==> src/rtl/alu_exec_unit.sv <==
// -----------------------------------------------------------------------------
// alu_exec_unit
//
// RV32/RV64 execute unit for the EX stage. It decodes alu_op/funct7/funct3,
// computes single-cycle ALU results and registers them. It can also run an
// iterative multiply/divide datapath. A valid/ready handshake on both sides
// lets multi-cycle operations stall the pipeline.
//
// Optional feature macro: RV_MDU_EN
//   defined   : the R-type funct7=0000001 group runs on the iterative
//               shift-add multiplier / restoring divider. Latency is XLEN+1.
//   undefined : that group decodes as illegal (latency 1, result 0). The
//               ITER state and the MDU datapath are not built.
//
// Parameters
//   XLEN        operand/result width, 32 or 64
//
// Ports
//   clk         clock, all state updates on the rising edge
//   rst         synchronous active-high reset
//   in_valid    operation presented
//   in_ready    unit can accept an operation this cycle
//               (combinational from state and out_ready)
//   alu_op      00 ADD, 01 SUB, 10 R-type, 11 I-type
//   funct7      instruction funct7 (I-type uses only bit 5, for SRAI)
//   funct3      instruction funct3
//   op_a, op_b  operands
//   out_valid   result/illegal are valid
//   out_ready   consumer takes the result
//   result      registered result
//   illegal     unsupported decode combination; result is 0
// -----------------------------------------------------------------------------
module alu_exec_unit #(
   parameter int XLEN = 32
) (
   input  logic            clk,
   input  logic            rst,
   input  logic            in_valid,
   output logic            in_ready,
   input  logic [1:0]      alu_op,
   input  logic [6:0]      funct7,
   input  logic [2:0]      funct3,
   input  logic [XLEN-1:0] op_a,
   input  logic [XLEN-1:0] op_b,
   output logic            out_valid,
   input  logic            out_ready,
   output logic [XLEN-1:0] result,
   output logic            illegal
);

   localparam int SHW = $clog2(XLEN);

   localparam logic [1:0] ST_IDLE = 2'd0;
   localparam logic [1:0] ST_DONE = 2'd2;
`ifdef RV_MDU_EN
   localparam logic [1:0] ST_ITER = 2'd1;
`endif

   logic [1:0]      state_q, state_d;
   logic [XLEN-1:0] result_q, result_d;
   logic            illegal_q, illegal_d;
   logic            accept;

   // Decode outputs: effective funct3 and the "alternate" flag (SUB / SRA).
   logic [2:0]      dec_f3;
   logic            dec_alt;
   logic            dec_illegal;
   logic [SHW-1:0]  shamt;
   logic [XLEN-1:0] alu_res;

`ifdef RV_MDU_EN
   logic              dec_mdu;
   logic [SHW-1:0]    cnt_q, cnt_d;
   // MUL: {partial high, multiplier shifting out}. DIV: {remainder, dividend shifting out / quotient shifting in}.
   logic [2*XLEN-1:0] acc_q, acc_d;
   logic [XLEN-1:0]   opb_q, opb_d;
   logic [1:0]        sel_q, sel_d;
   logic              is_div_q, is_div_d;
   logic              neg_q, neg_d;
   logic              div0_q, div0_d;

   logic              signed_a, signed_b, a_neg, b_neg, neg_op;
   logic [XLEN-1:0]   mag_a, mag_b;
   logic [XLEN:0]     mul_sum, div_trial, div_diff;
   logic [2*XLEN-1:0] mul_next, div_next, acc_next, prod_fix;
   logic [XLEN-1:0]   quo_fix, rem_fix, mdu_res;
   logic              last_iter;
`endif

   // ---------------------------------------------------------------- decode
   always_comb begin
      dec_f3      = funct3;
      dec_alt     = 1'b0;
      dec_illegal = 1'b0;
`ifdef RV_MDU_EN
      dec_mdu     = 1'b0;
`endif
      case (alu_op)
         2'b00: dec_f3 = 3'b000;
         2'b01: begin
            dec_f3  = 3'b000;
            dec_alt = 1'b1;
         end
         2'b10: begin
            if (funct7 == 7'b0000000) begin
               dec_alt = 1'b0;
            end else if (funct7 == 7'b0100000) begin
               if (funct3 == 3'b000 || funct3 == 3'b101)
                  dec_alt = 1'b1;
               else
                  dec_illegal = 1'b1;
            end else if (funct7 == 7'b0000001) begin
`ifdef RV_MDU_EN
               dec_mdu = 1'b1;
`else
               dec_illegal = 1'b1;
`endif
            end else begin
               dec_illegal = 1'b1;
            end
         end
         default: begin
            // I-type: only SRAI uses funct7[5]; ADDI never becomes SUB.
            dec_alt = (funct3 == 3'b101) & funct7[5];
         end
      endcase
   end

   // ------------------------------------------------------ single-cycle ALU
   assign shamt = op_b[SHW-1:0];

   always_comb begin
      alu_res = '0;
      case (dec_f3)
         3'b000: alu_res = dec_alt ? (op_a - op_b) : (op_a + op_b);
         3'b001: alu_res = op_a << shamt;
         3'b010: alu_res = {{(XLEN-1){1'b0}}, ($signed(op_a) < $signed(op_b))};
         3'b011: alu_res = {{(XLEN-1){1'b0}}, (op_a < op_b)};
         3'b100: alu_res = op_a ^ op_b;
         3'b101: alu_res = dec_alt ? XLEN'($signed(op_a) >>> shamt) : (op_a >> shamt);
         3'b110: alu_res = op_a | op_b;
         default: alu_res = op_a & op_b;
      endcase
   end

`ifdef RV_MDU_EN
   // ------------------------------------------------- MDU operand prepare
   // Operands are converted to magnitudes at accept. neg_op records whether
   // the selected output (product, quotient or remainder) must be negated.
   always_comb begin
      signed_a = 1'b0;
      signed_b = 1'b0;
      neg_op   = 1'b0;
      case (funct3)
         3'b000, 3'b001, 3'b100, 3'b110: begin
            signed_a = 1'b1;
            signed_b = 1'b1;
         end
         3'b010: signed_a = 1'b1;
         default: ;
      endcase
      a_neg = signed_a & op_a[XLEN-1];
      b_neg = signed_b & op_b[XLEN-1];
      mag_a = a_neg ? (-op_a) : op_a;
      mag_b = b_neg ? (-op_b) : op_b;
      case (funct3)
         3'b000, 3'b001, 3'b100: neg_op = a_neg ^ b_neg;
         3'b010, 3'b110:         neg_op = a_neg;   // MULHSU, and remainder follows dividend
         default:                neg_op = 1'b0;
      endcase
   end

   // ----------------------------------------------------- MDU iteration step
   always_comb begin
      mul_sum   = {1'b0, acc_q[2*XLEN-1:XLEN]} + (acc_q[0] ? {1'b0, opb_q} : '0);
      mul_next  = {mul_sum, acc_q[XLEN-1:1]};

      div_trial = {acc_q[2*XLEN-1:XLEN], acc_q[XLEN-1]};
      div_diff  = div_trial - {1'b0, opb_q};
      // A borrow means the trial remainder is below the divisor: restore it.
      div_next  = div_diff[XLEN] ? {div_trial[XLEN-1:0], acc_q[XLEN-2:0], 1'b0}
                                 : {div_diff[XLEN-1:0],  acc_q[XLEN-2:0], 1'b1};

      acc_next  = is_div_q ? div_next : mul_next;

      prod_fix  = neg_q ? (-acc_next) : acc_next;
      // The magnitude divider naturally gives remainder = |op_a| on divide
      // by zero. Only the quotient needs forcing to all ones.
      quo_fix   = div0_q ? '1 : (neg_q ? (-acc_next[XLEN-1:0]) : acc_next[XLEN-1:0]);
      rem_fix   = neg_q ? (-acc_next[2*XLEN-1:XLEN]) : acc_next[2*XLEN-1:XLEN];

      if (is_div_q)
         mdu_res = sel_q[1] ? rem_fix : quo_fix;
      else
         mdu_res = (sel_q == 2'b00) ? prod_fix[XLEN-1:0] : prod_fix[2*XLEN-1:XLEN];

      last_iter = (cnt_q == SHW'(XLEN-1));
   end
`endif

   // ------------------------------------------------------- control / FSM
   assign in_ready = (state_q == ST_IDLE) | ((state_q == ST_DONE) & out_ready);
   assign accept   = in_valid & in_ready;

   always_comb begin
      state_d   = state_q;
      result_d  = result_q;
      illegal_d = illegal_q;
`ifdef RV_MDU_EN
      cnt_d     = cnt_q;
      acc_d     = acc_q;
      opb_d     = opb_q;
      sel_d     = sel_q;
      is_div_d  = is_div_q;
      neg_d     = neg_q;
      div0_d    = div0_q;
`endif
      case (state_q)
         ST_IDLE: ;
         ST_DONE: if (out_ready) state_d = ST_IDLE;
`ifdef RV_MDU_EN
         ST_ITER: begin
            acc_d = acc_next;
            cnt_d = cnt_q + 1'b1;
            if (last_iter) begin
               state_d   = ST_DONE;
               result_d  = mdu_res;
               illegal_d = 1'b0;
               cnt_d     = '0;
            end
         end
`endif
         default: state_d = ST_IDLE;
      endcase

      // Accept can only happen from IDLE or from DONE with out_ready. That
      // makes DONE->DONE / DONE->ITER back-to-back transfers possible.
      if (accept) begin
`ifdef RV_MDU_EN
         if (dec_mdu) begin
            state_d  = ST_ITER;
            cnt_d    = '0;
            acc_d    = {{XLEN{1'b0}}, mag_a};
            opb_d    = mag_b;
            sel_d    = funct3[1:0];
            is_div_d = funct3[2];
            neg_d    = neg_op;
            div0_d   = funct3[2] & (op_b == '0);
         end else
`endif
         begin
            state_d   = ST_DONE;
            result_d  = dec_illegal ? '0 : alu_res;
            illegal_d = dec_illegal;
         end
      end
   end

   always_ff @(posedge clk) begin
      if (rst) begin
         state_q   <= ST_IDLE;
         result_q  <= '0;
         illegal_q <= 1'b0;
`ifdef RV_MDU_EN
         cnt_q     <= '0;
         acc_q     <= '0;
         opb_q     <= '0;
         sel_q     <= '0;
         is_div_q  <= 1'b0;
         neg_q     <= 1'b0;
         div0_q    <= 1'b0;
`endif
      end else begin
         state_q   <= state_d;
         result_q  <= result_d;
         illegal_q <= illegal_d;
`ifdef RV_MDU_EN
         cnt_q     <= cnt_d;
         acc_q     <= acc_d;
         opb_q     <= opb_d;
         sel_q     <= sel_d;
         is_div_q  <= is_div_d;
         neg_q     <= neg_d;
         div0_q    <= div0_d;
`endif
      end
   end

   assign out_valid = (state_q == ST_DONE);
   assign result    = result_q;
   assign illegal   = illegal_q;

endmodule
==> config.mk <==
export PLATFORM = ihp-sg13g2
export DESIGN_NAME = alu_exec_unit
export DESIGN_NICKNAME = d
export VERILOG_FILES = /design/src/rtl/alu_exec_unit.sv
export SDC_FILE = /design/constraint.sdc
export NUM_CORES = 1
export LEC_CHECK = 0
export ABC_CLOCK_PERIOD_IN_PS = 4100
export BUFFER_PORTS_ARGS = -buffer_cell sg13g2_buf_2
export CELL_PAD_IN_SITES_DETAIL_PLACEMENT = 0
export CELL_PAD_IN_SITES_GLOBAL_PLACEMENT = 1
export CORE_MARGIN = 35
export CORE_UTILIZATION = 51
export DETAILED_ROUTE_END_ITERATION = 8
export PLACE_DENSITY = 0.95
export SLEW_MARGIN = 20
export SYNTH_ARGS = -nofsm -noshare
export SYNTH_HDL_FRONTEND = slang
export SYNTH_SLANG_ARGS = --single-unit
export TNS_END_PERCENT = 1
==> constraint.sdc <==
create_clock -name clk -period 4.1 [get_ports clk]
set_clock_uncertainty 0.15 [all_clocks]
set_input_delay 0.41 -clock clk [delete_from_list [all_inputs] [get_ports clk]]
set_output_delay 0.41 -clock clk [all_outputs]
set_load 0.01 [all_outputs]
==> ihp-sg13g2_excerpts/config.mk <==
# Excerpt of ihp-sg13g2/config.mk
# A value set with ?= is a default, which the design's own settings replace.
export DONT_USE_CELLS += \
sg13g2_lgcp_1 \
sg13g2_sighold \
sg13g2_slgcp_1 \
sg13g2_dfrbp_2
export IO_PLACER_V ?= Metal2
export IO_PLACER_H ?= Metal3
export MIN_ROUTING_LAYER    ?= Metal2
export MAX_ROUTING_LAYER    ?= Metal5
==> ihp-sg13g2_excerpts/tech.lef <==
# Excerpt of ihp-sg13g2/lef/sg13g2_tech.lef
LAYER Metal2
  TYPE ROUTING ;
  DIRECTION VERTICAL ;
  PITCH 0.48 ;
  WIDTH 0.20 ;
END Metal2
LAYER Metal3
  TYPE ROUTING ;
  DIRECTION HORIZONTAL ;
  PITCH 0.42 ;
  WIDTH 0.20 ;
END Metal3
LAYER Metal4
  TYPE ROUTING ;
  DIRECTION VERTICAL ;
  PITCH 0.48 ;
  WIDTH 0.20 ;
END Metal4
LAYER Metal5
  TYPE ROUTING ;
  DIRECTION HORIZONTAL ;
  PITCH 0.42 ;
  WIDTH 0.20 ;
END Metal5
# Excerpt of ihp-sg13g2/lef/sg13g2_stdcell.lef
SITE CoreSite
  CLASS CORE ;
  SIZE 0.48 BY 3.78 ;
END CoreSite
==> ihp-sg13g2_excerpts/setRC.tcl <==
# Excerpt of ihp-sg13g2/setRC.tcl
# kohm/um and pF/um, for estimates until the routed wires are extracted.
set_layer_rc -layer Metal2 -resistance 2.53519E-03 -capacitance 1.69121E-04
set_layer_rc -layer Metal3 -resistance 1.54329E-03 -capacitance 1.82832E-04
set_layer_rc -layer Metal4 -resistance 6.31424E-04 -capacitance 1.66454E-04
set_layer_rc -layer Metal5 -resistance 6.84051E-04 -capacitance 8.57431E-05
set_wire_rc -signal -resistance 2.07259E-03 -capacitance 1.73072E-04
set_wire_rc -clock -resistance 2.48603E-03 -capacitance 1.44812E-04
==> ihp-sg13g2_excerpts/cells.lib <==
/* Excerpt of the cell library that the flow read, with its values unchanged. It holds, for a
   selection of cell families, the type with the most instances after synthesis of run 1. Some cells
   of the worst setup path after synthesis of run 1 are included. Some of that path's arcs have
   their delay table, with only the index points near the path's slews and loads. Of an arc's
   conditions, only those that set its delay on the path are kept. Further tables are examples, with
   their first few index points only. Other cells, attributes and tables are omitted. */
/* ihp-sg13g2/lib/sg13g2_stdcell_typ_1p20V_25C.lib */
library (sg13g2_stdcell_typ_1p20V_25C) {
  delay_model : table_lookup;
  capacitive_load_unit (1,pf);
  leakage_power_unit : "1pW";
  time_unit : "1ns";
  voltage_unit : "1V";
  nom_temperature : 25;
  nom_voltage : 1.2;
  operating_conditions (sg13g2_stdcell_typ_1p20V_25C) {
    process : 1;
    temperature : 25;
    voltage : 1.2;
  }
  power_lut_template (POWER_7x7ds1) {
    variable_1 : input_transition_time;
    variable_2 : total_output_net_capacitance;
  }
  lu_table_template (TIMING_DELAY_7x7ds1) {
    variable_1 : input_net_transition;
    variable_2 : total_output_net_capacitance;
  }
  cell (sg13g2_a21oi_1) {
    area : 9.072;
    cell_leakage_power : 114.477;
    pin (Y) {
      direction : "output";
      function : "!((A1*A2)+B1)";
    }
    pin (A1) {
      direction : "input";
      capacitance : 0.00301392;
      rise_capacitance : 0.00298592;
      fall_capacitance : 0.00304192;
    }
    pin (A2) {
      direction : "input";
      capacitance : 0.00304949;
      rise_capacitance : 0.00309582;
      fall_capacitance : 0.00300316;
    }
    pin (B1) {
      direction : "input";
      capacitance : 0.00287829;
      rise_capacitance : 0.0029488;
      fall_capacitance : 0.00280779;
    }
  }
  cell (sg13g2_a221oi_1) {
    area : 14.5152;
    pin (Y) {
      direction : "output";
      function : "!((A1*A2)+(B1*B2)+C1)";
      timing () {
        related_pin : "A1";
        timing_sense : negative_unate;
        timing_type : combinational;
        when : "(A2 * !B1 * !B2 * !C1)";
        cell_fall (TIMING_DELAY_7x7ds1) {
          index_1 ("0.0186, 0.0966, 0.174, 0.3294");
          index_2 ("0.001, 0.0234, 0.039");
          values ( \
            "0.0513112, 0.151401, 0.216943", \
            "0.0874307, 0.193523, 0.25923", \
            "0.111719, 0.232021, 0.300224", \
            "0.147314, 0.294523, 0.372509" \
          );
        }
      }
      timing () {
        related_pin : "B2";
        timing_sense : negative_unate;
        timing_type : combinational;
        when : "(A1 * !A2 * B1 * !C1)";
        cell_fall (TIMING_DELAY_7x7ds1) {
          index_1 ("0.0186, 0.0966");
          index_2 ("0.001, 0.0234");
          values ( \
            "0.0498867, 0.144557", \
            "0.0800068, 0.18212" \
          );
        }
      }
    }
    pin (A1) {
      direction : "input";
      capacitance : 0.00296655;
      rise_capacitance : 0.00294125;
      fall_capacitance : 0.00299185;
    }
    pin (A2) {
      direction : "input";
      capacitance : 0.00300247;
      rise_capacitance : 0.00305076;
      fall_capacitance : 0.00295419;
    }
    pin (B1) {
      direction : "input";
      capacitance : 0.00292453;
      rise_capacitance : 0.00291621;
      fall_capacitance : 0.00293285;
    }
    pin (B2) {
      direction : "input";
      capacitance : 0.00302059;
      rise_capacitance : 0.00308525;
      fall_capacitance : 0.00295594;
    }
    pin (C1) {
      direction : "input";
      capacitance : 0.0028559;
      rise_capacitance : 0.00293337;
      fall_capacitance : 0.00277843;
    }
  }
  cell (sg13g2_and2_1) {
    area : 9.072;
    pin (X) {
      direction : "output";
      function : "(A*B)";
      timing () {
        related_pin : "B";
        timing_sense : positive_unate;
        timing_type : combinational;
        cell_rise (TIMING_DELAY_7x7ds1) {
          index_1 ("0.0966, 0.174");
          index_2 ("0.001, 0.0234, 0.039");
          values ( \
            "0.101782, 0.171414, 0.21506", \
            "0.12286, 0.19369, 0.237393" \
          );
        }
      }
    }
    pin (A) {
      direction : "input";
      capacitance : 0.00254256;
      rise_capacitance : 0.00254437;
      fall_capacitance : 0.00254074;
    }
    pin (B) {
      direction : "input";
      capacitance : 0.00253612;
      rise_capacitance : 0.0025895;
      fall_capacitance : 0.00248274;
    }
  }
  cell (sg13g2_buf_2) {
    area : 9.072;
    pin (X) {
      direction : "output";
      function : "A";
      timing () {
        related_pin : "A";
        timing_sense : positive_unate;
        timing_type : combinational;
        cell_fall (TIMING_DELAY_7x7ds1) {
          index_1 ("0.0186, 0.0966");
          index_2 ("0.001, 0.0468");
          values ( \
            "0.0610477, 0.122568", \
            "0.0973287, 0.160149" \
          );
        }
      }
    }
    pin (A) {
      direction : "input";
      capacitance : 0.00261926;
      rise_capacitance : 0.002663;
      fall_capacitance : 0.00257552;
    }
  }
  cell (sg13g2_nor2_1) {
    area : 7.2576;
    cell_leakage_power : 82.9235;
    pin (Y) {
      direction : "output";
      function : "!(A+B)";
    }
    pin (A) {
      direction : "input";
      capacitance : 0.00304068;
      rise_capacitance : 0.00301218;
      fall_capacitance : 0.00306918;
    }
    pin (B) {
      direction : "input";
      capacitance : 0.00291906;
      rise_capacitance : 0.00299277;
      fall_capacitance : 0.00284534;
    }
  }
  cell (sg13g2_nor4_2) {
    area : 21.7728;
    pin (Y) {
      direction : "output";
      function : "!(A+B+C+D)";
      timing () {
        related_pin : "A";
        timing_sense : negative_unate;
        timing_type : combinational;
        cell_rise (TIMING_DELAY_7x7ds1) {
          index_1 ("0.0966, 0.174");
          index_2 ("0.001, 0.0468, 0.078");
          values ( \
            "0.13666, 0.41212, 0.597162", \
            "0.153314, 0.431654, 0.616906" \
          );
        }
      }
    }
    pin (A) {
      direction : "input";
      capacitance : 0.00575888;
      rise_capacitance : 0.00569235;
      fall_capacitance : 0.0058254;
    }
    pin (B) {
      direction : "input";
      capacitance : 0.00571716;
      rise_capacitance : 0.00569981;
      fall_capacitance : 0.0057345;
    }
    pin (C) {
      direction : "input";
      capacitance : 0.00567206;
      rise_capacitance : 0.00570015;
      fall_capacitance : 0.00564397;
    }
    pin (D) {
      direction : "input";
      capacitance : 0.00553397;
      rise_capacitance : 0.00571868;
      fall_capacitance : 0.00534926;
    }
  }
  cell (sg13g2_o21ai_1) {
    area : 9.072;
    cell_leakage_power : 126.64;
    pin (Y) {
      direction : "output";
      function : "!((A1+A2)*B1)";
      timing () {
        related_pin : "A2";
        timing_sense : negative_unate;
        timing_type : combinational;
        cell_rise (TIMING_DELAY_7x7ds1) {
          index_1 ("0.0186, 0.0966, 0.174");
          index_2 ("0.001, 0.0234");
          values ( \
            "0.0584838, 0.216364", \
            "0.0878974, 0.251992", \
            "0.108542, 0.286795" \
          );
        }
      }
      internal_power () {
        related_pin : "B1";
        rise_power (POWER_7x7ds1) {
          index_1 ("0.0186, 0.0966");
          index_2 ("0.001, 0.0234");
          values ( \
            "0.00172614, 0.00224959", \
            "0.00156982, 0.00200902" \
          );
        }
      }
    }
    pin (A1) {
      direction : "input";
      capacitance : 0.00337155;
      rise_capacitance : 0.00346418;
      fall_capacitance : 0.00327892;
    }
    pin (A2) {
      direction : "input";
      capacitance : 0.0033406;
      rise_capacitance : 0.00352754;
      fall_capacitance : 0.00315366;
    }
    pin (B1) {
      direction : "input";
      capacitance : 0.00320963;
      rise_capacitance : 0.00329962;
      fall_capacitance : 0.00311964;
    }
  }
  cell (sg13g2_xnor2_1) {
    area : 14.5152;
    pin (Y) {
      direction : "output";
      function : "!(A^B)";
      timing () {
        related_pin : "B";
        timing_sense : positive_unate;
        timing_type : combinational;
        when : "A";
        cell_fall (TIMING_DELAY_7x7ds1) {
          index_1 ("0.0186, 0.0966");
          index_2 ("0.001, 0.0234, 0.039");
          values ( \
            "0.0719399, 0.16319, 0.226812", \
            "0.103958, 0.197621, 0.261463" \
          );
        }
      }
    }
    pin (A) {
      direction : "input";
      capacitance : 0.00562179;
      rise_capacitance : 0.00565498;
      fall_capacitance : 0.0055886;
    }
    pin (B) {
      direction : "input";
      capacitance : 0.00508831;
      rise_capacitance : 0.00510961;
      fall_capacitance : 0.00506701;
    }
  }
}
Word level (Yosys, flattened, before mapping)
Cells that the tools add are included.
{"block": "word_totals", "regBits": 35, "inputBits": 80}
{"block": "classes", "addsub": 2, "magnitude_cmp": 2, "n_eq_ne": 14, "shift": 3, "muxes": 16, "bitwise": 8, "n_reduce_logical": 10}
{"op": "case mux 32 bit (7 select lines)", "count": 1}
{"op": "2-to-1 mux 32 bit", "count": 3}
{"op": "< comparator 32 bit", "count": 2}
{"op": "adder 32 bit", "count": 1}
{"op": "bitwise AND 32 bit", "count": 1}
{"op": "bitwise OR 32 bit", "count": 1}
{"op": "<< shifter 32 x 5 -> 32 bit", "count": 1}
{"op": "right shift 32 x 5 -> 32 bit", "count": 1}
{"op": ">>> shifter 32 x 5 -> 32 bit", "count": 1}
{"op": "subtractor 32 bit", "count": 1}
{"op": "XOR 32 bit", "count": 1}
{"op": "== test 3 bit (second input constant)", "count": 4}
{"op": "== test 7 x 6 -> 1 bit (second input constant)", "count": 1}
{"op": "logical NOT 7 bit", "count": 1}
{"op": "2-to-1 mux 1 bit", "count": 7}
{"op": "== test 3 x 2 -> 1 bit (second input constant)", "count": 2}
{"op": "logical NOT 3 bit", "count": 2}
{"op": "== test 2 bit (second input constant)", "count": 2}
{"op": "logical NOT 2 bit", "count": 2}
{"op": "2-to-1 mux 2 bit", "count": 2}
{"op": "case mux 2 bit (2 select lines)", "count": 1}
{"op": "AND reduction 2 bit", "count": 2}
{"op": "OR reduction 2 bit", "count": 2}
{"op": "bitwise AND 1 bit", "count": 3}
{"op": "10 further kinds", "count": 10}

Longest topological paths before layout
Gate-level depths: netlist of run 1.
{"block": "logic_depth", "ltp_word": 9, "mapped_depth": 16}

Worst setup path after synthesis of run 1
Ideal clock, no wire load.
{"block": "synth_path", "path_kind": "input to register", "start": "input port op_b[22]", "end": "register result_q[31] (netlist: result[31])", "t_arrival_ns": 1.988, "required_ns": 3.822, "path_slack_ns": 1.834, "cell_stages": 15, "path_buffers": 3, "path_cell_list": "buf_4 xor2_1 nor4_2 and2_1 and4_1 and3_1 a221oi_1 buf_2 o21ai_1 buf_2 nor3_2 o21ai_1 a221oi_1 xnor2_1 o21ai_1"}
{"block": "synth_between", "elab_chain_cells": 4, "elab_cells_between_ends": 5, "cone_classes": "add/sub: 2; mux: 3"}
{"item": "from (decl)", "line_no": "44", "text": "input logic [XLEN-1:0] op_b,"}
{"item": "adder 32 bit / subtractor 32 bit (equally long branches)", "line_no": "135", "text": "3'b000: alu_res = dec_alt ? (op_a - op_b) : (op_a + op_b);"}
{"item": "2-to-1 mux 32 bit *", "line_no": "135"}
{"item": "case mux 32 bit (7 select lines) *", "line_no": "134", "text": "case (dec_f3)"}
{"item": "2-to-1 mux 32 bit *", "line_no": "253", "text": "result_d = dec_illegal ? '0 : alu_res;"}
{"item": "to (signal assigned)", "line_no": "275", "text": "result_q <= result_d;"}
{"item": "to (decl)", "line_no": "60", "text": "logic [XLEN-1:0] result_q, result_d;"}
Every way passes the cells marked *; elsewhere a longest branch is shown, timed or not.
A chain may end at the register's enable or synchronous reset.

Worst setup path after layout of run 1
{"block": "layout_path", "start": "input port op_b[0]", "end": "register result_q[25] (netlist: result[25])"}
{"block": "layout_between", "elab_chain_cells": 4, "elab_cells_between_ends": 9, "cone_classes": "add/sub: 2; shift: 3; mux: 4"}
{"item": "adder 32 bit (tied with other cells)", "line_no": "135"}
{"item": "2-to-1 mux 32 bit, on equally long branches", "line_no": "135, 140"}
{"item": "case mux 32 bit (7 select lines) *", "line_no": "134"}
{"item": "2-to-1 mux 32 bit *", "line_no": "253"}
Marked as above.

Use of the excerpt's cells after synthesis of run 1
{"lib_cell": "o21ai_1", "count": 211, "total_area_um2": 1914.2}
{"lib_cell": "nor2_1", "count": 202, "total_area_um2": 1466.0}
{"lib_cell": "a21oi_1", "count": 160, "total_area_um2": 1451.5}
{"lib_cell": "a221oi_1", "count": 58, "total_area_um2": 841.9}
{"lib_cell": "and2_1", "count": 38, "total_area_um2": 344.7}
{"lib_cell": "xnor2_1", "count": 37, "total_area_um2": 537.1}
{"lib_cell": "buf_2", "count": 36, "total_area_um2": 326.6}
{"lib_cell": "nor4_2", "count": 2, "total_area_um2": 43.5}
{"lib_cell": "types not in the excerpt (31)", "count": 867, "total_area_um2": 10764.5}
{"lib_cell": "total", "count": 1611, "total_area_um2": 17690.0}

Worst setup path after synthesis of run 1, arc by arc
Ideal clock, no wire load.
{"block": "synth_launch", "path_kind": "input to register", "port_arrival_ns": 0.4100}
{"lib_cell": "buf_4", "pins": "A -> X", "edge_in_out": "fall -> fall", "in_slew_ns": 0.0000, "output_load_pF": 0.0296, "cell_delay_ns": 0.0733, "t_out_ns": 0.4833}
{"lib_cell": "xor2_1", "pins": "A -> X", "edge_in_out": "fall -> fall", "in_slew_ns": 0.0367, "output_load_pF": 0.0140, "cell_delay_ns": 0.1301, "t_out_ns": 0.6134}
{"lib_cell": "nor4_2", "pins": "A -> Y", "edge_in_out": "fall -> rise", "in_slew_ns": 0.1010, "output_load_pF": 0.0086, "cell_delay_ns": 0.1833, "t_out_ns": 0.7967}
{"lib_cell": "and2_1", "pins": "B -> X", "edge_in_out": "rise -> rise", "in_slew_ns": 0.1362, "output_load_pF": 0.0056, "cell_delay_ns": 0.1272, "t_out_ns": 0.9238}
{"lib_cell": "and4_1", "pins": "B -> X", "edge_in_out": "rise -> rise", "in_slew_ns": 0.0392, "output_load_pF": 0.0055, "cell_delay_ns": 0.1520, "t_out_ns": 1.0758}
{"lib_cell": "and3_1", "pins": "A -> X", "edge_in_out": "rise -> rise", "in_slew_ns": 0.0490, "output_load_pF": 0.0031, "cell_delay_ns": 0.1094, "t_out_ns": 1.1852}
{"lib_cell": "a221oi_1", "pins": "B2 -> Y", "edge_in_out": "rise -> fall", "in_slew_ns": 0.0335, "output_load_pF": 0.0026, "cell_delay_ns": 0.0624, "t_out_ns": 1.2476}
{"lib_cell": "buf_2", "pins": "A -> X", "edge_in_out": "fall -> fall", "in_slew_ns": 0.0744, "output_load_pF": 0.0114, "cell_delay_ns": 0.1012, "t_out_ns": 1.3487}
{"lib_cell": "o21ai_1", "pins": "A1 -> Y", "edge_in_out": "fall -> rise", "in_slew_ns": 0.0325, "output_load_pF": 0.0027, "cell_delay_ns": 0.0836, "t_out_ns": 1.4323}
{"lib_cell": "buf_2", "pins": "A -> X", "edge_in_out": "rise -> rise", "in_slew_ns": 0.0666, "output_load_pF": 0.0157, "cell_delay_ns": 0.1018, "t_out_ns": 1.5342}
{"lib_cell": "nor3_2", "pins": "C -> Y", "edge_in_out": "rise -> fall", "in_slew_ns": 0.0452, "output_load_pF": 0.0032, "cell_delay_ns": 0.0321, "t_out_ns": 1.5663}
{"lib_cell": "o21ai_1", "pins": "A2 -> Y", "edge_in_out": "fall -> rise", "in_slew_ns": 0.0278, "output_load_pF": 0.0093, "cell_delay_ns": 0.1207, "t_out_ns": 1.6870}
{"lib_cell": "a221oi_1", "pins": "A1 -> Y", "edge_in_out": "rise -> fall", "in_slew_ns": 0.1294, "output_load_pF": 0.0051, "cell_delay_ns": 0.1181, "t_out_ns": 1.8051}
{"lib_cell": "xnor2_1", "pins": "B -> Y", "edge_in_out": "fall -> fall", "in_slew_ns": 0.0945, "output_load_pF": 0.0032, "cell_delay_ns": 0.1121, "t_out_ns": 1.9172}
{"lib_cell": "o21ai_1", "pins": "A2 -> Y", "edge_in_out": "fall -> rise", "in_slew_ns": 0.0448, "output_load_pF": 0.0014, "cell_delay_ns": 0.0713, "t_out_ns": 1.9885}
{"block": "synth_path_end", "t_arrival_ns": 1.9885, "required_ns": 3.8223, "path_slack_ns": 1.8338}

==> run metrics, run 1 <==
clock-pin transition on the worst setup and hold timing paths=0.03 ns; most common cell in the netlist=o21ai_1; drt initial violations=1067; Detail Placement HPWL=45020 um; Synth area leader=o21ai_1; drt wl/cell=30.19 um; Synth Warn #=1; tap cells=0; core area=33700 um2; largest net degree at the start of global routing=9; Avg Inst Size Synth=10.98 um2; critical path endpoint category=flop; ratio of cells with drive above 1 in the final layout=0.07928; Mapped Area=17690 um2; Post-Synthesis Cells=around 1600; drt pass-1 iters=5; post-cts resize count=0; max frequency=~360 MHz; antenna fix cells=0; gpl congestion=a little under 0.6; total power=around 0.0016 W; Hold Vio Cnt, Final=0; Max Cap Viol=0; RSZ-0062 raised after global routing=no; placed cells=1713; worst-skew pair later-pin latency=~0.18 ns; Worst EP required=~4 ns; final non-filler cell total=1728; TritonCTS clock tree=done; fin. max-slew vios=0; setup TNS=0 ns; worst vdd ir=between 2000 and 2500 uV; I/O pin count=115; cts bufs inserted=9; Worst Hold Class=flop to flop; routed vias/inst=between 7 and 8; Top FF cell, synth=dfrbpq_1; Max Root-Sink Buffers=2; post-CTS setup buffer count=0; clk root buf=buf_8; crit path DAT=about 2.7 ns; initial core utilization=0.5249; DRT antenna net count=0; IO buf count=114; Sinks on Clock Net=34; worst slew pin tran=between 0.5 and 0.6 ns; die extent in x=256.3 um; Final Cell Area=18140 um2; PwrDens=88.43 nW/um2; vias in the first global route=roughly 11000; vias post-DR=12130; Global Route Usage Sum=0.1005; die area=65670 um2; status=complete, no violations; fillers=~2100; CP startpoint kind=input port; CTS H-tree lvls=3; Setup CP Type=input port to flop; hold path cells=2; Commonest cells post-synth=o21ai_1, nor2_1, a21oi_1, nand2_1, buf_1; reg2reg path depth=10; sequential share of the synthesized area=0.09416; GRT overflow=0; final period utilization=0.6733; worst r2r src=state_q[1]$_SDFFE_PP0P_; pins over their fanout limit=0; R2R Setup Slk=between 2 and 2.5 ns; number of synthesized register bits=34; Setup-failing EPs final=0; relative slew slack=0.7620; Hold EP=illegal$_SDFFE_PP0P_; Worst R2R End=result[26]$_SDFFE_PP0P_; Cell Rows=48; Hold Buf Count CTS=0; Area Overhead vs Synth=2.543%; Yosys top cell area share=0.1082; fin crit period=2.760 ns; leakage power=1032 nW; drt total wl=roughly 52000 um; placed cell areas=17900 um2; layout net count=between 1500 and 2000; die height=256.3 um; Worst Path Max Fanout=8; Place WS=1.223 ns; Remaining DRCs=0; Synth area leaders=o21ai_1, mux2_1, dfrbpq_1; Final WS setup=1.340 ns; initial antenna violation count=0; global-route wire length before repair=77250 um; HP Start=illegal$_SDFFE_PP0P_; Netlist cell types=39
-- area by class of cell --
class	count	area, um2	share of cell area
Multi-Input combinational cell	1308	13440	0.7408
Timing Repair Buffer	278	2224	0.1226
Sequential cell	34	1666	0.09181
Inverter	59	321.1	0.01770
Tie cell	34	246.8	0.01360
Clock buffer	9	212.3	0.01170
Clock inverter	6	32.66	0.001800
-- per-layer routing --
metal	global-route usage	wire length [um]
Metal2	0.2276	22070
Metal3	0.1738	24880
Metal4	0.005073	4942
Metal5	0.0006304	265
-- worst max path at each step --
stage / slack, ns / depth (start not counted) / to / start
2_1_floorplan: 1.83 / 15 / result[31]$_SDFFE_PP0P_ / op_b[22]
3_3_place_gp: 1.28 / 14 / result[18]$_SDFFE_PP0P_ / op_b[0]
3_5_place_dp: 1.22 / 14 / result[18]$_SDFFE_PP0P_ / op_b[0]
4_1_cts: 1.41 / 14 / result[18]$_SDFFE_PP0P_ / op_b[0]
5_1_grt: 1.16 / 14 / result[18]$_SDFFE_PP0P_ / op_b[0]
6_report: 1.34 / 14 / result[25]$_SDFFE_PP0P_ / op_b[0]
-- registers in the layout (all words and copies together) (netlist names) --
signal / cells
illegal: 1
state_q: 1
result: 32
-- kinds of logic (layout without fill, tap and decap cells) --
kind of cell	count (synthesis)	in the layout	share of synthesized area
and+or+nand+nor	618	618	0.2896
AOI/OAI and AO/OA	515	515	0.2941
buffers and inverters	268	352	0.1458
muxes	113	113	0.1249
xor gates and xnor gates	62	62	0.05087
DFF	34	34	0.09416
other	1	34	0.0004103
-- critical path, cell delays in order --
cell and delay, ns:
buf_2 0.06, buf_1 0.14, a21o_1 0.15, a221oi_1 0.34, o21ai_1 0.11, a22oi_1 0.19
nand4_1 0.29, nand2_1 0.10, a21oi_1 0.07, nor3_1 0.19, a221oi_1 0.13, xnor2_1 0.23
a221oi_1 0.13, nor3_1 0.10
-- power breakdown --
part / internal [W] / total, W / switching (W)
Combinational: 0.000318 / 0.000838 / 0.000520
Sequential: 0.000484 / 0.000495 / 0.0000107
Clock: 0.000165 / 0.000272 / 0.000106
Total: 0.000967 / 0.00160 / 0.000636
-- per-stage QoR --
step | hold slack, ns | utilization
CTS | 0.1414 | 0.5383
floorplan | 0.1375 | -
global route | 0.1590 | 0.5383
global placement | 0.1299 | 0.5310
detailed placement | 0.1325 | 0.5310
finish | 0.1388 | 0.5383
-- cell usage in the layout (no fill, tap or decap), drive strengths merged --
cell type,n
a21o,22
a21oi,166
a221oi,58
a22oi,58
and2,38
and3,5
and4,3
buf,287
dfrbpq,34
inv,65
mux2,105
mux4,8
nand2,154
nand2b,42
nand3,48
nand3b,4
nand4,8
nor2,203
nor2b,36
nor3,41
nor4,6
o21ai,211
or2,21
or3,4
or4,5
tiehi,34
xnor2,37
xor2,25
No activity file was read; power rests on OpenSTA's default activity.
==> inputs of run 2 (changes only) <==
--- a/config.mk
+++ b/config.mk
@@ -5,14 +5,14 @@
 export SDC_FILE = /design/constraint.sdc
 export NUM_CORES = 1
 export LEC_CHECK = 0
-export ABC_CLOCK_PERIOD_IN_PS = 4100
+export ABC_CLOCK_PERIOD_IN_PS = 2450
 export BUFFER_PORTS_ARGS = -buffer_cell sg13g2_buf_2
 export CELL_PAD_IN_SITES_DETAIL_PLACEMENT = 0
 export CELL_PAD_IN_SITES_GLOBAL_PLACEMENT = 1
 export CORE_MARGIN = 35
-export CORE_UTILIZATION = 51
+export CORE_UTILIZATION = 43
 export DETAILED_ROUTE_END_ITERATION = 8
-export PLACE_DENSITY = 0.95
+export PLACE_DENSITY = 0.87
 export SLEW_MARGIN = 20
 export SYNTH_ARGS = -nofsm -noshare
 export SYNTH_HDL_FRONTEND = slang
==> constraint.sdc (replaced) <==
create_clock -name clk -period 2.45 [get_ports clk]
set_clock_uncertainty 0.15 [all_clocks]
set_input_delay 0.245 -clock clk [delete_from_list [all_inputs] [get_ports clk]]
set_output_delay 0.245 -clock clk [all_outputs]
set_load 0.01 [all_outputs]
==> run 2 against run 1 <==
Worst hold slack lost 0.017 ns. Clock power grew 61%. Die area grew 13%. Worst setup slack lost 1.3 ns. Cell area grew 2.9%. Total power grew 69%. Combinational power grew 72%. Routed wire length grew 1.1%. Critical path depth is the same. Utilization shrank 6.9 points. Non-clock buffer count grew 61. Critical path type unchanged. Critical endpoint is now result[18]$_SDFFE_PP0P_. Largest cell class unchanged.
==> run metrics, run 2 (synthesis gave the netlist of run 1 again) <==
Sinks on Clock Net=34 (unchanged); critical path endpoint category=flop; worst slew pin tran=0.4355 ns (-0.1613 ns); DR WL Metal3=25810 um (+3.7%); layout net count=1865 (+3.4%); tap cells=0 (unchanged); worst-skew pair later-pin latency=0.17 ns (about the same); switching power=0.001059 W (+66%); drt initial violations=934 (-12%); pins over their fanout limit=0 (unchanged); combinational share of power=0.532 (+0.010); Detail Placement HPWL=45880 um (+1.9%); DRT Metal2 WL=22630 um (+2.6%); vias post-DR=12020 (-0.91%); commonest non-fill, non-tap cell in the layout=o21ai_1; Remaining DRCs=0 (unchanged); Worst Path Max Fanout=7 (-1); fin. max-slew vios=0 (unchanged); drt wl/cell=29.48 um (-2.3%); Worst R2R End=result[2]$_SDFFE_PP0P_; Final WS setup=0.05652 ns (-1.283 ns); die extent in x=272.8 um (+6.5%); Hold EP=state_q[1]$_SDFFE_PP0P_; Metal4 wire len=3768 um (-24%); IO buf count=114 (unchanged); ratio of cells with drive above 1 in the final layout=0.08944 (+0.01015); Area Overhead vs Synth=5.538%; global-route wire length before repair=78110 um (+1.1%); core area=39820 um2 (+18%); drt total wl=52740 um (+1.1%); CP startpoint kind=input port; status=complete, no violations; Global Route Usage Sum=0.08969 (-0.01078); GRT overflow=0 (unchanged); largest net degree at the start of global routing=9 (unchanged); Setup CP Type=input port to flop; Hold Buf Count CTS=0 (unchanged); final period utilization=0.9769; I/O pin count=115 (unchanged); R2R Setup Slk=0.79 ns (-1.46 ns); worst r2r src=state_q[1]$_SDFFE_PP0P_; Setup-failing EPs final=0 (unchanged); initial core utilization=0.4444 (-0.08057); Place WS=-0.1130 ns (-1.336 ns); drt pass-1 iters=5 (unchanged); crit path DAT=2.27 ns (-0.38 ns); max reg flops=32 (unchanged); power share of the sequential group=0.306 (-0.002); clk root buf=buf_8; Hold Vio Cnt, Final=0 (unchanged); HP Start=in_valid; hold path cells=3 (+1); Worst Hold Class=input port to flop; reg2reg path depth=8 (-2); DRT antenna net count=0 (unchanged); gpl congestion=0.6071 (+3.5%); final non-filler cell total=1789 (+3.5%); clock share of power=0.162 (-0.007); antenna fix cells=0 (unchanged); initial antenna violation count=0 (unchanged); Max Cap Viol=0 (unchanged); CTS H-tree lvls=3 (unchanged); top sig layer=Metal5; clock-pin transition on the worst setup and hold timing paths=0.03 ns (about the same); cts bufs inserted=9 (unchanged); Switching Share=0.3916 (-0.005016); routed vias/inst=6.718 (-4.3%); relative slew slack=0.8263 (+0.06433); most frequent cells in the layout=o21ai_1, buf_1, nor2_1; die area=74440 um2 (+13%); leakage power=1373 nW (+33%); Cell Rows=52 (+8.3%); worst vdd ir=8999 uV (+280%); placed cells=1769 (+3.3%); fin crit period=2.393 ns; PwrDens=144.9 nW/um2 (+64%); internal power=0.001644 W (+70%); Worst EP required=2.32 ns (-1.67 ns); TritonCTS clock tree=done; max frequency=417.8 MHz; Max Root-Sink Buffers=2 (unchanged); die height=272.8 um (+6.5%); vias in the first global route=11440 (+2.2%)
## run 2: timing repair
| action | CTS | global route |
|---|---|---|
| gates resized for setup | 0 | 3 |
| hold endpoints to repair | 0 | 0 |
| setup endpoints to repair | 0 | 11 |
| setup buffers | 0 | 5 |
## run 2: layout make-up
cell class | instances | area, um2
flip-flops and latches | 34 | 1666
tie cells | 34 | 246.8
inverters | 59 | 321.1
clock inverters | 6 | 32.66
fillers | 2644 | 21140
clock buffers | 9 | 212.3
repair buffers | 339 | 2743
multi-input cells | 1308 | 13450
## run 2: worst max-delay path, stage by stage
cell	delay (ns)
buf_2	0.10
xnor2_1	0.20
or2_1	0.18
nor2_2	0.05
a221oi_1	0.22
nand4_1	0.15
buf_2	0.12
and2_1	0.12
o21ai_1	0.12
a21oi_2	0.08
mux2_1	0.13
a221oi_1	0.17
nand2b_1	0.19
a221oi_1	0.18
## run 2: how the worst max path moves through the flow
stage / start / endpoint / slack, ns / cells after the start
3_5_place_dp: op_b[9] / result[21]$_SDFFE_PP0P_ / -0.11 / 13
4_1_cts: op_b[9] / result[21]$_SDFFE_PP0P_ / 0.07 / 13
3_3_place_gp: op_b[22] / result[31]$_SDFFE_PP0P_ / -0.04 / 13
2_1_floorplan: op_b[22] / result[31]$_SDFFE_PP0P_ / 0.35 / 15
6_report: op_b[9] / result[18]$_SDFFE_PP0P_ / 0.06 / 14
5_1_grt: op_a[10] / result[21]$_SDFFE_PP0P_ / -0.004 / 13
## run 2: power groups by stage
stage / sequential [W] / clock, W / combinational [W]
3_3_place_gp: 0.000834 / 0 / 0.00138
4_1_cts: 0.000829 / 0.000447 / 0.00140
2_1_floorplan: 0.000838 / 0 / 0.00102
6_report: 0.000828 / 0.000439 / 0.00144
5_1_grt: 0.000832 / 0.000468 / 0.00156
3_5_place_dp: 0.000835 / 0 / 0.00140
## run 2: per-stage QoR
step	instance area [um2]	TNS, ns	power (W)	hold slack, ns	utilization
2_1_floorplan	17930	0	0.001863	0.1375	-
3_3_place_gp	18370	-0.1021	0.002209	0.1311	0.4614
3_5_place_dp	18370	-0.5074	0.002232	0.1340	0.4614
4_1_cts	18620	0	0.002677	0.1071	0.4676
5_1_grt	18670	-0.003509	0.002863	0.1388	0.4690
6_report	18670	0	0.002705	0.1217	0.4690
## run 2: layer usage
metal / track usage / vias to the layer above
Metal4: 0.005696 / 27
Metal3: 0.1589 / 572
Metal5: 0.002046 / -
Metal2: 0.1955 / 5486
Metal1: - / 5934
==> inputs of run 3 (changes only) <==
--- a/config.mk
+++ b/config.mk
@@ -13,6 +13,7 @@
 export CORE_UTILIZATION = 43
 export DETAILED_ROUTE_END_ITERATION = 8
 export PLACE_DENSITY = 0.87
+export RECOVER_POWER = 100
 export SLEW_MARGIN = 20
 export SYNTH_ARGS = -nofsm -noshare
 export SYNTH_HDL_FRONTEND = slang
==> run 3 against run 2 <==
Sequential share of layout area is essentially flat. Maximum frequency grew 0.61%. Cell area decreased by 0.42%. Total power decreased by 0.39%. Combinational power barely moved. Sequential power is essentially flat. Cell count stayed put. Worst setup slack improved by 0.015 ns. First-iteration DRC count is 4.8% higher. Via count shrank 0.44%. Critical path depth is the same. Sequential cell count is the same. Largest power group unchanged.
==> run metrics, run 3 (synthesis gave the netlist of run 1 again) <==
Sinks on Clock Net=34 (unchanged); IO buf count=114 (unchanged); DRT Metal2 WL=22750 um (+0.49%); ratio of cells with drive above 1 in the final layout=0.06764 (-0.02180); status=complete, no violations; drt wl/cell=29.46 um (about the same); final hold slack=0.1236 ns (+0.001860 ns); Global Route Usage Sum=0.08969 (unchanged); CP most frequent cell=a221oi_1; total power=0.002695 W (-0.39%); Cell Rows=52 (unchanged); worst-skew pair later-pin latency=0.17 ns (about the same); CP cell instances=buf_2 -> xnor2_1 -> or2_1 -> nor2_2 -> a221oi_1 -> nand4_1 -> buf_2 -> and2_1 -> o21ai_1 -> a21oi_1 -> mux2_1 -> a221oi_1 -> nand2b_1 -> a221oi_1; TritonCTS clock tree=done; Worst EP required=2.32 ns (about the same); Place WS=-0.1130 ns (unchanged); Multi-input gate area=13440 um2 (about the same); routed vias/inst=6.689 (-0.44%); clk root buf=buf_8; Setup CP Type=input port to flop; Hold Buf Count CTS=0 (unchanged); Setup-failing EPs final=0 (unchanged); I/O pin count=115 (unchanged); CP bufs+invs=2 (unchanged); Max Root-Sink Buffers=2 (unchanged); cts bufs inserted=9 (unchanged); fin. max-slew vios=0 (unchanged); die area=74440 um2 (unchanged); crit path DAT=2.25 ns (-0.02 ns); critical path endpoint category=flop; initial antenna violation count=0 (unchanged); most frequent cells in the layout=buf_1, o21ai_1, nor2_1; CP startpoint kind=input port; DR WL Metal3=25790 um (-0.10%); cell family with most CP delay=compound AO/OA/AOI/OAI gates; tap cells=0 (unchanged); layout net count=1865 (unchanged); final period utilization=0.9710 (-0.005940); die extent in x=272.8 um (unchanged); die height=272.8 um (unchanged); placed cells=1769 (unchanged); Hold Vio Cnt, Final=0 (unchanged); worst slew pin tran=0.4394 ns (+0.003916 ns); PwrDens=144.9 nW/um2 (about the same); drt pass-1 iters=5 (unchanged); max frequency=420.4 MHz (+0.61%); CTS H-tree lvls=3 (unchanged); worst vdd ir=8691 uV (-3.4%); Max Cap Viol=0 (unchanged); max reg flops=32 (unchanged); Final WS setup=0.07108 ns (+0.01455 ns); Sequential Area=1666 um2 (unchanged); global-route wire length before repair=78110 um (unchanged); fin crit period=2.379 ns (-0.01455 ns); Area Overhead vs Synth=5.097%; leakage power=1371 nW (about the same); final non-filler cell total=1789 (unchanged); commonest non-fill, non-tap cell in the layout=buf_1; relative slew slack=0.8247 (-0.001561); antenna fix cells=0 (unchanged); Remaining DRCs=0 (unchanged); core area=39820 um2 (unchanged); Detail Placement HPWL=45880 um (unchanged); GRT overflow=0 (unchanged); initial core utilization=0.4444 (unchanged); CP max stage cell=a221oi_1; Worst Hold Class=input port to flop; Max stage delay on crit path=0.22 ns (about the same); drt initial violations=979 (+4.8%); largest net degree at the start of global routing=9 (unchanged); vias post-DR=11970 (-0.44%); pins over their fanout limit=0 (unchanged); gpl congestion=0.6071 (unchanged); DRT antenna net count=0 (unchanged); Metal4 wire len=3712 um (-1.5%); clock-pin transition on the worst setup and hold timing paths=0.03 ns (about the same); vias in the first global route=11440 (unchanged); drt total wl=52700 um (about the same); fillers=2665 (+0.79%); Worst Path Max Fanout=7 (unchanged)
-- run 3: cell types whose count changed in the layout (fill, tap and decap cells not counted) --
| cell | delta |
|---|---|
| buf_1 | +37 |
| buf_2 | -37 |
| a21oi_1 | +2 |
| a21oi_2 | -2 |
-- run 3: path summary, 6_finish.rpt --
check	cells past startpoint	end	slack, ns	from
max reg2reg	8	result[2]$_SDFFE_PP0P_	0.79	state_q[1]$_SDFFE_PP0P_
min	3	state_q[1]$_SDFFE_PP0P_	0.12	in_valid
min reg2reg	2	illegal$_SDFFE_PP0P_	0.14	illegal$_SDFFE_PP0P_
max	14	result[18]$_SDFFE_PP0P_	0.07	op_b[9]
-- run 3: layer usage --
| layer | up-vias | part of all wire | track usage |
|---|---|---|---|
| Metal4 | 26 | 0.070 | 0.005696 |
| Metal2 | 5447 | 0.43 | 0.1955 |
| Metal3 | 556 | 0.49 | 0.1589 |
| Metal5 | - | 0.0086 | 0.002046 |
| Metal1 | 5937 | - | - |
-- run 3: final cells by class --
type                            count  area share
Clock inverter                      6    0.001756
Timing Repair Buffer              339      0.1439
Clock buffer                        9     0.01142
Sequential cell                    34     0.08958
Inverter                           59     0.01727
Tie cell                           34     0.01327
Multi-Input combinational cell   1308      0.7228
-- run 3: worst register-to-register path: cells and delay by family (launching register included) --
family | cells | stage delay, ns
compound gates | 1 | 0.09
buf+inv | 3 | 0.58
flops | 1 | 0.18
simple gates | 4 | 0.54
-- run 3: through the flow --
stage,util,TNS (ns),area [um2]
3_3_place_gp,0.4614,-0.1021,18370
3_5_place_dp,0.4614,-0.5074,18370
5_1_grt,0.4670,-0.005049,18590
4_1_cts,0.4676,0,18620
2_1_floorplan,-,0,17930
6_report,0.4670,0,18590
-- run 3: repair_timing --
item,CTS,global route
setup buffers,0,5
gates resized for setup,0,3
setup endpoints to repair,0,11
-- run 3: power by group --
group	switching, W	internal (W)
logic	0.000880	0.000548
clock network	0.000161	0.000276
registers	0.0000175	0.000810
total	0.00106	0.00163
